[src/rtl/traffic_phase_scheduler_pkg.sv]
// ---------------------------------------------------------------------------
// traffic_pkg: phase codes and approach indices for the junction scheduler.
// Rev 1.0
// ---------------------------------------------------------------------------
`default_nettype none

package traffic_pkg;

    localparam int N_APP = 5;

    typedef logic [1:0] phase_t;

    localparam phase_t PH_ALL_RED = 2'b00;
    localparam phase_t PH_GREEN   = 2'b01;
    localparam phase_t PH_YELLOW  = 2'b10;

    localparam logic [2:0] MID = 3'd0;
    localparam logic [2:0] L   = 3'd1;
    localparam logic [2:0] R   = 3'd2;
    localparam logic [2:0] T   = 3'd3;
    localparam logic [2:0] D   = 3'd4;

endpackage

`default_nettype wire

[src/rtl/traffic_phase_scheduler_if.sv]
// ---------------------------------------------------------------------------
// traffic_phase_scheduler_if: demand inputs and signal-head outputs.
// Rev 1.0
// ---------------------------------------------------------------------------
`default_nettype none

interface traffic_phase_scheduler_if
    import traffic_pkg::*;
#(
    parameter int DW = 5,
    parameter int PW = 4,
    parameter int TW = 8
);
    logic                  tick;
    logic [N_APP*DW-1:0]   density_i;
    logic [N_APP*PW-1:0]   prio_i;
    logic [N_APP*PW-1:0]   emerg_i;
    logic [N_APP-1:0]      grant_o;
    logic [N_APP-1:0]      amber_o;
    logic                  all_red_o;
    logic [1:0]            phase_o;
    logic [2:0]            cur_idx_o;
    logic [TW-1:0]         timer_o;
    logic [N_APP-1:0]      starve_o;

    modport master (
        output tick, density_i, prio_i, emerg_i,
        input  grant_o, amber_o, all_red_o, phase_o, cur_idx_o, timer_o, starve_o
    );

    modport slave (
        input  tick, density_i, prio_i, emerg_i,
        output grant_o, amber_o, all_red_o, phase_o, cur_idx_o, timer_o, starve_o
    );
endinterface

`default_nettype wire

[src/rtl/traffic_phase_scheduler_pick.sv]
// ---------------------------------------------------------------------------
// traffic_pick: combinational next-green winner selector.
// Rev 1.0
// ---------------------------------------------------------------------------
`default_nettype none

module traffic_pick
    import traffic_pkg::*;
#(
    parameter int DW = 5,
    parameter int PW = 4
)(
    input  logic [N_APP*DW-1:0] density_i,
    input  logic [N_APP*PW-1:0] prio_i,
    input  logic [N_APP*PW-1:0] emerg_i,
    input  logic [N_APP-1:0]    starve_i,
    input  logic [2:0]          rr_ptr_i,
    output logic                valid_o,
    output logic [2:0]          idx_o
);
    localparam int KW = PW + DW;

    logic              any_emerg;
    logic              any_starved;
    logic [N_APP-1:0]  elig;
    logic [KW-1:0]     key [N_APP];
    logic [KW-1:0]     best_key;
    logic [3:0]        rr_sum;
    logic [2:0]        cand;

    // One eligibility/key pair per approach; the active class decides both.
    always_comb begin
        any_emerg   = 1'b0;
        any_starved = 1'b0;
        for (int k = 0; k < N_APP; k++) begin
            if (emerg_i[PW*k +: PW] != '0) any_emerg = 1'b1;
            if (starve_i[k] && density_i[DW*k +: DW] != '0) any_starved = 1'b1;
        end
        for (int k = 0; k < N_APP; k++) begin
            if (any_emerg) begin
                elig[k] = (emerg_i[PW*k +: PW] != '0);
                key[k]  = {emerg_i[PW*k +: PW], {DW{1'b0}}};
            end else if (any_starved) begin
                elig[k] = starve_i[k] && (density_i[DW*k +: DW] != '0);
                key[k]  = '0;
            end else begin
                elig[k] = (density_i[DW*k +: DW] != '0);
                key[k]  = {prio_i[PW*k +: PW], density_i[DW*k +: DW]};
            end
        end
    end

    // Scan in round-robin order with strict compare, so ties go to the first visited.
    always_comb begin
        valid_o  = 1'b0;
        idx_o    = '0;
        best_key = '0;
        rr_sum   = '0;
        cand     = '0;
        for (int j = 1; j <= N_APP; j++) begin
            rr_sum = {1'b0, rr_ptr_i} + 4'(j);
            if (rr_sum >= 4'(N_APP)) rr_sum = rr_sum - 4'(N_APP);
            cand = rr_sum[2:0];
            if (elig[cand] && (!valid_o || key[cand] > best_key)) begin
                valid_o  = 1'b1;
                idx_o    = cand;
                best_key = key[cand];
            end
        end
    end
endmodule

`default_nettype wire

[src/rtl/traffic_phase_scheduler.sv]
// ---------------------------------------------------------------------------
// traffic_phase_scheduler: single-green GREEN/YELLOW/ALL_RED junction sequencer.
// Rev 1.0
// ---------------------------------------------------------------------------
`default_nettype none

module traffic_phase_scheduler
    import traffic_pkg::*;
#(
    parameter int DW         = 5,
    parameter int PW         = 4,
    parameter int TW         = 8,
    parameter int MIN_GREEN  = 4,
    parameter int MAX_GREEN  = 20,
    parameter int GREEN_STEP = 1,
    parameter int YELLOW_T   = 3,
    parameter int ALLRED_T   = 1,
    parameter int MAX_WAIT   = 60
)(
    input  logic                        clk,
    input  logic                        rst,
    traffic_phase_scheduler_if.slave    bus
);
    localparam int            WW        = $clog2(MAX_WAIT + 1);
    localparam logic [TW-1:0] ONE_T     = TW'(1);
    localparam logic [TW-1:0] MIN_T     = TW'(MIN_GREEN);
    localparam logic [TW-1:0] YELLOW_TV = TW'(YELLOW_T);
    localparam logic [TW-1:0] ALLRED_TV = TW'(ALLRED_T);
    localparam logic [WW-1:0] WAIT_MAX  = WW'(MAX_WAIT);

    phase_t                      phase_q, phase_d;
    logic [TW-1:0]               timer_q, timer_d;
    logic [2:0]                  cur_idx_q, cur_idx_d;
    logic [2:0]                  rr_ptr_q, rr_ptr_d;
    logic [TW-1:0]               green_el_q, green_el_d;
    logic [N_APP-1:0][WW-1:0]    wait_cnt_q, wait_cnt_d;
    logic [N_APP-1:0]            starve_q, starve_d;
    logic [N_APP-1:0]            grant_q, grant_d;
    logic [N_APP-1:0]            amber_q, amber_d;
    logic                        all_red_q, all_red_d;

    logic                        pick_valid;
    logic [2:0]                  pick_idx;
    logic                        own_emerg;
    logic                        other_emerg;
    logic                        preempt;
    logic                        gap_out;
    logic                        enter_green;

    // Computed wide so a large density cannot wrap before the cap is applied.
    function automatic logic [TW-1:0] green_time(input logic [DW-1:0] dens);
        int t;
        t = MIN_GREEN + int'(dens) * GREEN_STEP;
        if (t > MAX_GREEN) t = MAX_GREEN;
        return TW'(t);
    endfunction

    traffic_pick #(
        .DW (DW),
        .PW (PW)
    ) u_pick (
        .density_i (bus.density_i),
        .prio_i    (bus.prio_i),
        .emerg_i   (bus.emerg_i),
        .starve_i  (starve_q),
        .rr_ptr_i  (rr_ptr_q),
        .valid_o   (pick_valid),
        .idx_o     (pick_idx)
    );

    always_comb begin
        own_emerg   = (bus.emerg_i[PW*cur_idx_q +: PW] != '0);
        other_emerg = 1'b0;
        for (int k = 0; k < N_APP; k++) begin
            if (3'(k) != cur_idx_q && bus.emerg_i[PW*k +: PW] != '0) other_emerg = 1'b1;
        end
        preempt = other_emerg && !own_emerg;
        gap_out = (bus.density_i[DW*cur_idx_q +: DW] == '0) && (green_el_q >= MIN_T);
    end

    always_comb begin
        phase_d     = phase_q;
        timer_d     = timer_q;
        cur_idx_d   = cur_idx_q;
        rr_ptr_d    = rr_ptr_q;
        green_el_d  = green_el_q;
        enter_green = 1'b0;

        case (phase_q)
            PH_ALL_RED: begin
                if (bus.tick) begin
                    if (timer_q > ONE_T) begin
                        timer_d = timer_q - ONE_T;
                    end else if (pick_valid) begin
                        phase_d     = PH_GREEN;
                        cur_idx_d   = pick_idx;
                        rr_ptr_d    = pick_idx;
                        timer_d     = green_time(bus.density_i[DW*pick_idx +: DW]);
                        green_el_d  = '0;
                        enter_green = 1'b1;
                    end else begin
                        timer_d = ALLRED_TV;
                    end
                end
            end
            PH_GREEN: begin
                if (bus.tick && green_el_q != '1) green_el_d = green_el_q + ONE_T;
                // Preempt and gap-out bypass tick; own emergency freezes the countdown.
                if (preempt || gap_out || (bus.tick && !own_emerg && timer_q <= ONE_T)) begin
                    phase_d = PH_YELLOW;
                    timer_d = YELLOW_TV;
                end else if (bus.tick && !own_emerg) begin
                    timer_d = timer_q - ONE_T;
                end
            end
            PH_YELLOW: begin
                if (bus.tick) begin
                    if (timer_q > ONE_T) begin
                        timer_d = timer_q - ONE_T;
                    end else begin
                        phase_d = PH_ALL_RED;
                        timer_d = ALLRED_TV;
                    end
                end
            end
            default: begin
                phase_d = PH_ALL_RED;
                timer_d = ALLRED_TV;
            end
        endcase

        for (int k = 0; k < N_APP; k++) begin
            wait_cnt_d[k] = wait_cnt_q[k];
            if (bus.density_i[DW*k +: DW] == '0 || (enter_green && pick_idx == 3'(k))) begin
                wait_cnt_d[k] = '0;
            end else if (bus.tick && !(phase_q == PH_GREEN && cur_idx_q == 3'(k))
                         && wait_cnt_q[k] < WAIT_MAX) begin
                wait_cnt_d[k] = wait_cnt_q[k] + WW'(1);
            end
            starve_d[k] = (wait_cnt_d[k] >= WAIT_MAX);
        end

        grant_d   = (phase_d == PH_GREEN)  ? (N_APP'(1) << cur_idx_d) : '0;
        amber_d   = (phase_d == PH_YELLOW) ? (N_APP'(1) << cur_idx_d) : '0;
        all_red_d = (phase_d == PH_ALL_RED);
    end

    always_ff @(posedge clk) begin
        if (rst) begin
            phase_q    <= PH_ALL_RED;
            timer_q    <= ALLRED_TV;
            cur_idx_q  <= '0;
            rr_ptr_q   <= 3'(N_APP - 1);
            green_el_q <= '0;
            wait_cnt_q <= '0;
            starve_q   <= '0;
            grant_q    <= '0;
            amber_q    <= '0;
            all_red_q  <= 1'b1;
        end else begin
            phase_q    <= phase_d;
            timer_q    <= timer_d;
            cur_idx_q  <= cur_idx_d;
            rr_ptr_q   <= rr_ptr_d;
            green_el_q <= green_el_d;
            wait_cnt_q <= wait_cnt_d;
            starve_q   <= starve_d;
            grant_q    <= grant_d;
            amber_q    <= amber_d;
            all_red_q  <= all_red_d;
        end
    end

    assign bus.grant_o   = grant_q;
    assign bus.amber_o   = amber_q;
    assign bus.all_red_o = all_red_q;
    assign bus.phase_o   = phase_q;
    assign bus.cur_idx_o = cur_idx_q;
    assign bus.timer_o   = timer_q;
    assign bus.starve_o  = starve_q;
endmodule

`default_nettype wire
[src/flat_wrapper.sv]
// flat-port wrapper written by rule: the top's interface ports become plain ports
module traffic_phase_scheduler_flat import traffic_pkg::*;
#(
    parameter int DW         = 5,
    parameter int PW         = 4,
    parameter int TW         = 8,
    parameter int MIN_GREEN  = 4,
    parameter int MAX_GREEN  = 20,
    parameter int GREEN_STEP = 1,
    parameter int YELLOW_T   = 3,
    parameter int ALLRED_T   = 1,
    parameter int MAX_WAIT   = 60
)
  (clk, rst, bus_tick, bus_density_i, bus_prio_i, bus_emerg_i, bus_grant_o, bus_amber_o, bus_all_red_o, bus_phase_o, bus_cur_idx_o, bus_timer_o, bus_starve_o);
  traffic_phase_scheduler_if #(.DW(DW), .PW(PW), .TW(TW)) bus_i ();
  input  logic clk;
  input  logic rst;
  input wire logic [$bits(bus_i.tick)-1:0] bus_tick;
  input wire logic [$bits(bus_i.density_i)-1:0] bus_density_i;
  input wire logic [$bits(bus_i.prio_i)-1:0] bus_prio_i;
  input wire logic [$bits(bus_i.emerg_i)-1:0] bus_emerg_i;
  output wire logic [$bits(bus_i.grant_o)-1:0] bus_grant_o;
  output wire logic [$bits(bus_i.amber_o)-1:0] bus_amber_o;
  output wire logic [$bits(bus_i.all_red_o)-1:0] bus_all_red_o;
  output wire logic [$bits(bus_i.phase_o)-1:0] bus_phase_o;
  output wire logic [$bits(bus_i.cur_idx_o)-1:0] bus_cur_idx_o;
  output wire logic [$bits(bus_i.timer_o)-1:0] bus_timer_o;
  output wire logic [$bits(bus_i.starve_o)-1:0] bus_starve_o;
  assign bus_i.tick = bus_tick;
  assign bus_i.density_i = bus_density_i;
  assign bus_i.prio_i = bus_prio_i;
  assign bus_i.emerg_i = bus_emerg_i;
  assign bus_grant_o = bus_i.grant_o;
  assign bus_amber_o = bus_i.amber_o;
  assign bus_all_red_o = bus_i.all_red_o;
  assign bus_phase_o = bus_i.phase_o;
  assign bus_cur_idx_o = bus_i.cur_idx_o;
  assign bus_timer_o = bus_i.timer_o;
  assign bus_starve_o = bus_i.starve_o;
  traffic_phase_scheduler #(.DW(DW), .PW(PW), .TW(TW), .MIN_GREEN(MIN_GREEN), .MAX_GREEN(MAX_GREEN), .GREEN_STEP(GREEN_STEP), .YELLOW_T(YELLOW_T), .ALLRED_T(ALLRED_T), .MAX_WAIT(MAX_WAIT)) u_core (.clk(clk), .rst(rst), .bus(bus_i));
endmodule
[config.mk]
export PLATFORM = ihp-sg13g2
export DESIGN_NAME = traffic_phase_scheduler_flat
export DESIGN_NICKNAME = d
export VERILOG_FILES = /design/src/rtl/traffic_phase_scheduler_pkg.sv /design/src/rtl/traffic_phase_scheduler_if.sv /design/src/rtl/traffic_phase_scheduler_pick.sv /design/src/rtl/traffic_phase_scheduler.sv /design/src/flat_wrapper.sv
export SDC_FILE = /design/constraint.sdc
export NUM_CORES = 1
export LEC_CHECK = 0
export BUFFER_PORTS_ARGS = -buffer_cell sg13g2_buf_2
export CORE_ASPECT_RATIO = 1.5
export CORE_UTILIZATION = 40
export DETAILED_ROUTE_END_ITERATION = 10
export GPL_TIMING_DRIVEN = 0
export PLACE_DENSITY = 0.6
export SYNTH_ARGS = -nofsm -noshare
export SYNTH_HDL_FRONTEND = slang
export SYNTH_SLANG_ARGS = --single-unit
[constraint.sdc]
create_clock -name clk -period 6.35 [get_ports clk]
set_input_delay 1.27 -clock clk [delete_from_list [all_inputs] [get_ports clk]]
set_output_delay 1.27 -clock clk [all_outputs]
set_load 0.02 [all_outputs]
### Yosys cells after proc, flatten, opt, wreduce, memory -nomap -nowiden

Index checks and enable logic that the tools add are counted.

| cells by class | value |
|---|---|
| multiply operators | 2 |
| multiplexer cells | 118 |
| add/sub/neg operators | 18 |
| shift-type cells | 4 |
| reductions and logical operators | 88 |
| order comparisons | 33 |
| eq/ne operators | 23 |
| bitwise gates (word level) | 8 |

Operator list:

| cell | count |
|---|---|
| $mux 9 | 24 |
| $bmux 9 s3 | 5 |
| $mux 8 | 12 |
| $mux 6 | 10 |
| $shiftx 25x7->5 | 2 |
| $mux 3 | 14 |
| $logic_and 1x1->1 | 39 |
| $mux 1 | 39 |
| $gt 9x9->1 | 4 |
| $gt 32x6->1 const B | 1 |
| $add 6x1->6 const B | 5 |
| $ge 6x6->1 const B | 5 |
| $logic_not 5->1 | 6 |
| $lt 6x6->1 const B | 5 |
| $reduce_bool 5->1 | 5 |
| $pmux 8 s3 | 1 |
| $reduce_bool 4->1 | 6 |
| $ge 4x3->1 const B | 5 |
| $ge 4x4->1 const B | 5 |
| $lt 3x4->1 const B | 5 |
| $not 3->4 | 5 |
| $shiftx 20x6->4 | 1 |
| $pmux 8 s2 | 1 |
| $bmux 1 s3 | 5 |
| 37 further kinds | 84 |

| word-level totals | value |
|---|---|
| input port bits | 68 |
| flip-flop bits (word level) | 70 |
| output and inout bits | 29 |
| logic and storage cells | 308 |

### Logic depth before layout (Yosys ltp)

Gate-level depths: netlist of run 1.

| depth | value |
|---|---|
| depth after elaboration | 38 |
| mapped depth | 36 |
| depth with buffers taken out | 23 |

### Hierarchy

A second synthesis of run 1 with hierarchy kept.

| unflattened totals | value |
|---|---|
| cell total of the unflattened synthesis | 1435 |
| area, all modules | 17221.6 µm² |

By module, submodules not included:

| module | times used | area an instance (µm²) | seq. area each (µm²) | cells each |
|---|---|---|---|---|
| traffic_pick | 1 | 9543.4 | 0.0 | 944 |
| traffic_phase_scheduler | 1 | 7678.1 | 3429.2 | 491 |

### Worst setup path after synthesis of run 1

Ideal clock, no wire load.

| timing | value |
|---|---|
| kind | in2reg |
| from | in bus_density_i[0] |
| to | reg u_core.timer_q[3], in the netlist u_core.bus.timer_o[3] |
| arrival time | 5.272 ns |
| path buffers | 9 |
| library setup time | 0.117 ns |
| setup slack | 0.961 ns |
| required time | 6.233 ns |
| cell stages on the path | 32 |
| cell sequence | buf_2 -> nor4_1 -> a21oi_1 -> or4_1 -> buf_4 -> buf_2 -> nor2_2 -> and2_1 -> a221oi_1 -> buf_2 -> a221oi_1 -> nor3_2 -> o21ai_1 -> buf_8 -> nand4_1 -> buf_4 -> a221oi_1 -> nor2_1 -> a221oi_1 -> a221oi_1 -> buf_4 -> nor2_2 -> mux2_1 -> a22oi_1 -> buf_2 -> nand4_1 -> nor2b_1 -> a21o_2 -> buf_8 -> mux4_1 -> xor2_1 -> a21o_1 |

| between the ends | value |
|---|---|
| longest elaborated chain between the ends | 38 |
| elaborated cells between the ends (all ways) | 99 |
| classes of those cells | 1 x add/sub; 1 x mul; 5 x order compare; 1 x eq/ne; 2 x shift; 70 x mux; 19 x reduce/logical |

Ends and longest elaborated chain:

| what | line | source |
|---|---|---|
| from (decl) | flat_wrapper.sv:19 | `input wire logic [$bits(bus_i.density_i)-1:0] bus_density_i;` |
| $reduce_bool 5->1 | traffic_phase_scheduler_pick.sv:37, traffic_phase_scheduler_pick.sv:44, traffic_phase_scheduler_pick.sv:47 |  |
| $logic_and 1x1->1 | traffic_phase_scheduler_pick.sv:37, traffic_phase_scheduler_pick.sv:44 |  |
| $mux 1 (5 in a row) | traffic_phase_scheduler_pick.sv:37 | `if (starve_i[k] && density_i[DW*k +: DW] != '0) any_starved = 1'b1;` |
| $mux 9 | traffic_phase_scheduler_pick.sv:43 | `end else if (any_starved) begin` |
| $mux 9 | traffic_phase_scheduler_pick.sv:40 | `if (any_emerg) begin` |
| $bmux 9 s3 | traffic_phase_scheduler_pick.sv:67 | `best_key = key[cand];` |
| $mux 9 (not written as such) (2 in a row) | traffic_phase_scheduler_pick.sv:67 |  |
| $mux 9 | traffic_phase_scheduler_pick.sv:64 | `if (elig[cand] && (!valid_o \|\| key[cand] > best_key)) begin` |
| [17 not listed] | n/a |  |
| $shiftx 25x7->5 | traffic_phase_scheduler.sv:98 | `timer_d = green_time(bus.density_i[DW*pick_idx +: DW]);` |
| $add 3x5->6 | traffic_phase_scheduler.sv:53 | `t = MIN_GREEN + int'(dens) * GREEN_STEP;` |
| $gt 32x6->1 | traffic_phase_scheduler.sv:54 | `if (t > MAX_GREEN) t = MAX_GREEN;` |
| $mux 8 | traffic_phase_scheduler.sv:54 |  |
| $mux 8 | traffic_phase_scheduler.sv:94 | `end else if (pick_valid) begin` |
| $mux 8 | traffic_phase_scheduler.sv:92 | `if (timer_q > ONE_T) begin` |
| $mux 8 | traffic_phase_scheduler.sv:91 | `if (bus.tick) begin` |
| $pmux 8 s3 | traffic_phase_scheduler.sv:89 | `case (phase_q)` |
| to (signal assigned) | traffic_phase_scheduler.sv:162 | `timer_q <= timer_d;` |
| to (decl) | traffic_phase_scheduler.sv:32 | `logic [TW-1:0] timer_q, timer_d;` |

Several ways; a longest one is shown, not always the timed one. The select of a mux whose other input is x is not followed.
A chain may end at the register's enable or synchronous reset.

### Final worst setup path of run 1

| timing | value |
|---|---|
| from | in bus_density_i[15] |
| to | reg u_core.starve_q[2], in the netlist u_core.bus.starve_o[2] |

| between the ends | value |
|---|---|
| longest elaborated chain between the ends | 34 |
| elaborated cells between the ends (all ways) | 88 |
| classes of those cells | 5 x order compare; 1 x eq/ne; 66 x mux; 16 x reduce/logical |

Ends and longest elaborated chain:

| what | line | source |
|---|---|---|
| $reduce_bool 5->1 | traffic_phase_scheduler_pick.sv:37, traffic_phase_scheduler_pick.sv:44, traffic_phase_scheduler_pick.sv:47 |  |
| $logic_and 1x1->1 | traffic_phase_scheduler_pick.sv:37, traffic_phase_scheduler_pick.sv:44 |  |
| $mux 1 (2 in a row) | traffic_phase_scheduler_pick.sv:37 |  |
| $mux 9 | traffic_phase_scheduler_pick.sv:43 |  |
| $mux 9 | traffic_phase_scheduler_pick.sv:40 |  |
| $bmux 9 s3 | traffic_phase_scheduler_pick.sv:67 |  |
| $mux 9 (not written as such) (2 in a row) | traffic_phase_scheduler_pick.sv:67 |  |
| $mux 9 | traffic_phase_scheduler_pick.sv:64 |  |
| [16 not listed] | n/a |  |
| $mux 1 | traffic_phase_scheduler.sv:94 |  |
| $mux 1 | traffic_phase_scheduler.sv:92 |  |
| $mux 1 | traffic_phase_scheduler.sv:91 |  |
| $mux 1 | traffic_phase_scheduler.sv:89 |  |
| $logic_and 1x1->1 * | traffic_phase_scheduler.sv:134 | `if (bus.density_i[DW*k +: DW] == '0 \|\| (enter_green && pick_idx == 3'(k))) begin` |
| $logic_or 1x1->1 * | traffic_phase_scheduler.sv:134 |  |
| $mux 6 * | traffic_phase_scheduler.sv:134 |  |
| $ge 6x6->1 * | traffic_phase_scheduler.sv:140 | `starve_d[k] = (wait_cnt_d[k] >= WAIT_MAX);` |
| to (signal assigned) | traffic_phase_scheduler.sv:167 | `starve_q <= starve_d;` |
| to (decl) | traffic_phase_scheduler.sv:37 | `logic [N_APP-1:0] starve_q, starve_d;` |

Mark *: on every way between the ends. The rest lies on a longest branch, timed or not. The select of a mux whose other input is x is not followed.

==> results of run 1 <==
## per-layer routing
| layer | up-vias | global-route usage | share of wire |
|---|---|---|---|
| Metal5 | - | 0 | 0.0024 |
| Metal4 | 25 | 0.0357 | 0.17 |
| Metal3 | 1030 | 0.145 | 0.33 |
| Metal2 | 5900 | 0.354 | 0.50 |
| Metal1 | 5898 | - | - |
## cell usage after synthesis (18+ instances only)
master	number	area, um^2
xnor2_1	19	276
buf_1	94	682
a21oi_1	117	1060
nor3_1	39	354
buf_2	40	363
mux2_1	67	1220
o21ai_1	103	934
nor2_1	141	1020
dfrbpq_1	70	3430
a22oi_1	61	662
inv_1	73	397
nor2b_1	32	290
nand3_1	51	463
a21o_1	42	533
or2_1	27	245
nand4_1	36	392
nand2_1	117	849
and2_1	56	508
nand2b_1	29	263
buf_4	22	319
mux4_1	18	686
nand3b_1	21	267
nor4_1	26	283
a221oi_1	59	856
## cell usage in the layout, fill, tap and decap left out, types with 29 or more instances in the layout
master      n
buf_1     213
nor2_1    139
buf_2     125
nand2_1   117
a21oi_1   110
o21ai_1   103
inv_1      79
dfrbpq_1   70
tiehi      70
mux2_1     67
a22oi_1    61
a221oi_1   59
and2_1     56
nand3_1    51
buf_8      44
a21o_1     41
buf_4      37
nor3_1     36
nand4_1    36
nor2b_1    31
nand2b_1   29
## sequential cells by signal, summed over array words and instances (netlist names)
name,cells
u_core.bus.all_red_o,1
u_core.bus.starve_o,5
u_core.bus.cur_idx_o,3
u_core.bus.phase_o,2
u_core.rr_ptr_q,3
u_core.bus.amber_o,5
u_core.wait_cnt_q,30
u_core.bus.grant_o,5
u_core.bus.timer_o,8
u_core.green_el_q,8
## path summary, 6_finish.rpt
kind / slack [ps] / from / to / cells past startpoint
max: 160 / bus_density_i[15] / u_core.bus.starve_o[2]$_SDFF_PP0_ / 38
min reg2reg: 300 / u_core.wait_cnt_q[17]$_SDFF_PP0_ / u_core.bus.starve_o[2]$_SDFF_PP0_ / 2
min: 300 / u_core.wait_cnt_q[17]$_SDFF_PP0_ / u_core.bus.starve_o[2]$_SDFF_PP0_ / 2
max reg2reg: 320 / u_core.rr_ptr_q[0]$_SDFFE_PP0P_ / u_core.bus.starve_o[2]$_SDFF_PP0_ / 40
## cells by family (layout without fill, tap and decap cells)
family / after synthesis / after routing / synth area share
AND/OR/NAND/NOR: 643 / 643 / 0.332
flip-flops: 70 / 70 / 0.192
other: 1 / 70 / 0.000405
XOR/XNOR: 30 / 30 / 0.0243
multiplexers: 85 / 85 / 0.106
buffers and inverters: 240 / 506 / 0.113
AO/OA/AOI/OAI: 390 / 390 / 0.233
## what timing repair did
item                                   CTS  global route
resized for setup                       46            53
setup buffers                           46            39
setup endpoints to repair               56            55
pin swaps                               33            44
endpoints found under the hold margin    0             0
hold buffers                             0             0
## critical path: cells and delay by family
family / cells / cell delay, ps
AO/OA/AOI/OAI: 12 / 1640
buffers and inverters: 15 / 1770
multiplexers: 2 / 310
AND/OR/NAND/NOR: 9 / 1370
## per-stage QoR
stage          instance area, um^2  TNS (ps)  utilization  hold WS [ps]
2_1_floorplan                18400         0            -           270
3_3_place_gp                 19100     -9600        0.430           286
3_5_place_dp                 19700    -70200        0.444           284
4_1_cts                      21000         0        0.474           296
5_1_grt                      21600     -2000        0.488           310
6_report                     21600         0        0.488           296
## power by group through the flow
stage	logic, uW	clock network (uW)	registers, uW
global placement	2720	0	705
floorplan	2100	0	715
finish	3260	540	701
global route	3480	567	706
CTS	2980	545	701
detailed placement	2830	0	706
## final cells by class
cell class	instances	area share
multi-input combinational	1148	0.585
buffer	165	0.0785
timing repair buffer	237	0.0997
clock inverter	6	0.00151
sequential	70	0.159
clock buffer	25	0.0353
inverter	73	0.0184
tie	70	0.0235
==> results.sh, run 1 <==
export IMPL_wire_per_inst_um=33.5
export IMPL_grt_pass1_wl_mm=87.1
export IMPL_crit_path_frequent_cell="buf_4"
export IMPL_relSlewSlack=0.785
export IMPL_cp_start_kind="input port"
export IMPL_drv_fanout=0
export IMPL_taps=0
export IMPL_metal3_length_mm=19.6
export IMPL_setup_viol=0
export IMPL_grt_pass1_vias=11600
export IMPL_hold_viol_final=0
export IMPL_synth_area_per_cell_um2=12.3
export IMPL_end_kind="flip-flop"
export IMPL_pwr_share_clk=0.120
export IMPL_cpPeakStageDelay_ps=250
export IMPL_seqPwrFrac=0.156
export IMPL_synth_warnings=1
export IMPL_cts_buffer_depth=3
export IMPL_leakage_uw=1.49
export IMPL_rsz0062_at_grt="true"
export IMPL_fin_nets=1858
export IMPL_p_switching_uw=1850
export IMPL_fp_dieH_um=294
export IMPL_portBuffers=71
export IMPL_cp_arrival_ps=6360
export IMPL_drt_metal2_wl_mm=30.0
export IMPL_metal4_length_mm=10.3
export IMPL_setup_ws_ps=157
export IMPL_root_buffer="buf_8"
export IMPL_slowest_stage="nor4_2"
export IMPL_die_x_um=208
export IMPL_dp_hpwl_mm=49.8
export IMPL_fmax_mhz=161
export IMPL_pre_cts_slack_ps=-1470
export IMPL_power_density_nw_per_um2=208
export IMPL_finalMaxSlewViolations=0
export IMPL_stdcell_count=1794
export IMPL_n_antenna_cell=0
export IMPL_drv_cap=0
export IMPL_worst_slew_pin_slew_ps=540
export IMPL_antenna_found_initial=0
export IMPL_switching_share=0.412
export IMPL_synth_cells=1459
export IMPL_htreeDepth=4
export IMPL_drt_iter0_markers=1308
export IMPL_dieArea_um2=61100
export IMPL_synth_area_um2=17900
export IMPL_drt_first_pass_iters=5
export IMPL_period_share=0.975
export IMPL_start_util=0.404
export IMPL_cts_tree="built"
export IMPL_pwr_share_comb=0.724
export IMPL_vias_per_cell=7.16
export IMPL_rows=68
export IMPL_path_class="input port to flip-flop"
export IMPL_syn_to_final_growth_pct=20.8
export IMPL_clk_latency_ps=280
export IMPL_yosysSeqAreaShare=0.192
export IMPL_grt_usage=0.127
export IMPL_grt_max_degree=9
export IMPL_intPower_uw=2640
export IMPL_outcome="complete, no violations"
export IMPL_clk_pin_slew_worst_paths_ps=30
export IMPL_seqCellArea_um2=3430
export IMPL_synth_cell_types=37
export IMPL_multi_input_area_um2=12600
export IMPL_crit_fanout=8
export IMPL_nFillCells=2849
export IMPL_layout_drive_gt1_share=0.148
export IMPL_synth_main_ff_cell="dfrbpq_1"
export IMPL_ant_nets=0
export IMPL_peakVddDrop_uv=4170
export IMPL_clock_sinks=70
export IMPL_min_period_ps=6190
export IMPL_drc=0
export IMPL_numCtsBuffers=25
export IMPL_grt_ovfl_total=0
export IMPL_wirelength_mm=60.1
export IMPL_skew_ps=5.70
export IMPL_core_area_um2=44300
export IMPL_ys_ff_latch=70
export IMPL_vias=12900
export IMPL_holdCritPathClass="flip-flop to flip-flop"
export IMPL_pin_count=97
export IMPL_worstPathRequired_ps=6510
export IMPL_placed_cells=1682
export IMPL_place_congestion=0.596
export IMPL_p_total_uw=4500
No activity file was read; power rests on OpenSTA's default activity.
==> inputs of run 2 (changes only) <==
--- a/config.mk
+++ b/config.mk
@@ -10,7 +10,7 @@
 export CORE_UTILIZATION = 40
 export DETAILED_ROUTE_END_ITERATION = 10
 export GPL_TIMING_DRIVEN = 0
-export PLACE_DENSITY = 0.6
+export REMOVE_ABC_BUFFERS = 1
 export SYNTH_ARGS = -nofsm -noshare
 export SYNTH_HDL_FRONTEND = slang
 export SYNTH_SLANG_ARGS = --single-unit
==> run 2 against run 1 <==
Compared with the run above: total power fell by 7.2%; setup slack improved by 95 ps; register-to-register slack improved by 50 ps.
==> results.sh, run 2 (synthesis results as in run 1) <==
export IMPL_outcome="complete, no violations"
export IMPL_cpPeakStageDelay_ps=230
export IMPL_period_share=0.960
export IMPL_worst_slew_pin_slew_ps=564
export IMPL_crit_buf_inv=15
export IMPL_metal3_length_mm=18.2
export IMPL_setup_ws_ps=251
export IMPL_finalMaxSlewViolations=0
export IMPL_drt_iter0_markers=1497
export IMPL_ant_nets=0
export IMPL_hold_viol_final=0
export IMPL_htreeDepth=4
export IMPL_skew_ps=6.49
export IMPL_clk_pin_slew_worst_paths_ps=30
export IMPL_pin_count=97
export IMPL_cts_tree="built"
export IMPL_largest_register_ffs=30
export IMPL_clk_latency_ps=280
export IMPL_antenna_found_initial=0
export IMPL_top_register="u_core.wait_cnt_q"
export IMPL_n_antenna_cell=0
export IMPL_grt_pass1_vias=11200
export IMPL_end_kind="flip-flop"
export IMPL_start_util=0.404
export IMPL_die_x_um=208
export IMPL_holdWs_ps=294
export IMPL_fp_dieH_um=294
export IMPL_path_class="input port to flip-flop"
export IMPL_drc=0
export IMPL_crit_fanout=8
export IMPL_rsz0062_at_grt="false"
export IMPL_layout_drive_gt1_share=0.140
export IMPL_dieArea_um2=61100
export IMPL_drt_metal2_wl_mm=26.6
export IMPL_wirelength_mm=54.3
export IMPL_fin_nets=1767
export IMPL_place_congestion=0.499
export IMPL_multi_input_area_um2=12600
export IMPL_min_period_ps=6100
export IMPL_drv_fanout=0
export IMPL_drv_cap=0
export IMPL_clock_sinks=70
export IMPL_setup_viol=0
export IMPL_numCtsBuffers=25
export IMPL_grt_pass1_wl_mm=80.6
export IMPL_peakVddDrop_uv=7020
export IMPL_wire_per_inst_um=31.9
export IMPL_cp_arrival_ps=6260
export IMPL_fmax_mhz=164
export IMPL_taps=0
export IMPL_slowest_stage="nor4_2"
export IMPL_metal4_length_mm=9.35
export IMPL_rows=68
export IMPL_dp_hpwl_mm=43.6
export IMPL_nFillCells=2842
export IMPL_core_area_um2=44300
export IMPL_portBuffers=96
export IMPL_final_cell_mix="buf_1 (151), nor2_1 (140), buf_2 (132)"
export IMPL_root_buffer="buf_8"
export IMPL_stdcell_area_um2=20600
export IMPL_pre_cts_slack_ps=-2460
export IMPL_seqCellArea_um2=3430
export IMPL_crit_path_frequent_cell="buf_2"
export IMPL_grt_max_degree=9
export IMPL_worstPathRequired_ps=6510
export IMPL_relSlewSlack=0.775
export IMPL_power_density_nw_per_um2=203
export IMPL_drt_first_pass_iters=6
export IMPL_grt_usage=0.114
export IMPL_holdCritPathClass="flip-flop to flip-flop"
export IMPL_path_delay_family="buffers and inverters"
export IMPL_syn_to_final_growth_pct=14.8
export IMPL_cts_buffer_depth=3
export IMPL_final_common_cell="buf_1"
export IMPL_place_area_um2=18600
export IMPL_vias_per_cell=7.28
export IMPL_r2r_slack_ps=370
export IMPL_leakage_uw=1.56
export IMPL_cp_start_kind="input port"
export IMPL_vias=12400
export IMPL_grt_ovfl_total=0
[run 2: changes by cell type in the layout (fill, tap and decap cells not counted), sizes merged]
| cell | change |
|---|---|
| buf | -91 |
[run 2: worst paths after layout]
check | end | cells past startpoint | from
max | u_core.bus.starve_o[1]$_SDFF_PP0_ | 36 | bus_density_i[22]
min | u_core.bus.starve_o[2]$_SDFF_PP0_ | 2 | u_core.wait_cnt_q[17]$_SDFF_PP0_
max reg2reg | u_core.bus.starve_o[1]$_SDFF_PP0_ | 40 | u_core.rr_ptr_q[2]$_SDFFE_PP1P_
min reg2reg | u_core.bus.starve_o[2]$_SDFF_PP0_ | 2 | u_core.wait_cnt_q[17]$_SDFF_PP0_
[run 2: power breakdown]
group / switching, uW / internal (uW)
clock: 164 / 381
combinational: 1590 / 1330
sequential: 22.2 / 680
total: 1780 / 2390
[run 2: routing by layer]
metal   GRT usage  up-vias  share of wire
Metal5          0        -         0.0024
Metal3      0.134      993           0.34
Metal2      0.314     5686           0.49
Metal1          -     5699              -
Metal4     0.0325       27           0.17
[run 2: stage by stage]
step | setup TNS (ps) | power (uW) | instances | util
final | 0 | 4170 | 1703 | 0.464
after global routing | 0 | 4390 | 1703 | 0.464
after CTS | 0 | 3940 | 1659 | 0.451
after detailed placement | -114270 | 3230 | 1591 | 0.421
after global placement | -252410 | 3120 | 1457 | 0.399
after floorplan | -56470 | 2540 | 1361 | -
[run 2: what timing repair did]
item | CTS | global route
pin swaps | 28 | 40
gates cloned | 0 | 0
resized for setup | 48 | 52
hold buffers | 0 | 0
setup buffers | 42 | 46
endpoints found under the setup margin | 56 | 56
[run 2: cell type report]
cell class	instances	share of cell area
clock buffers	25	0.0372
clock inverters	6	0.00159
inverters	73	0.0194
multi-input cells	1148	0.615
flip-flops and latches	70	0.167
tie cells	70	0.0247
repair buffers	311	0.135
[run 2: worst min-delay path: stages, from the launching register on]
cell,delay (ps)
dfrbpq_1,180
nand3_1,50
nor3_1,30
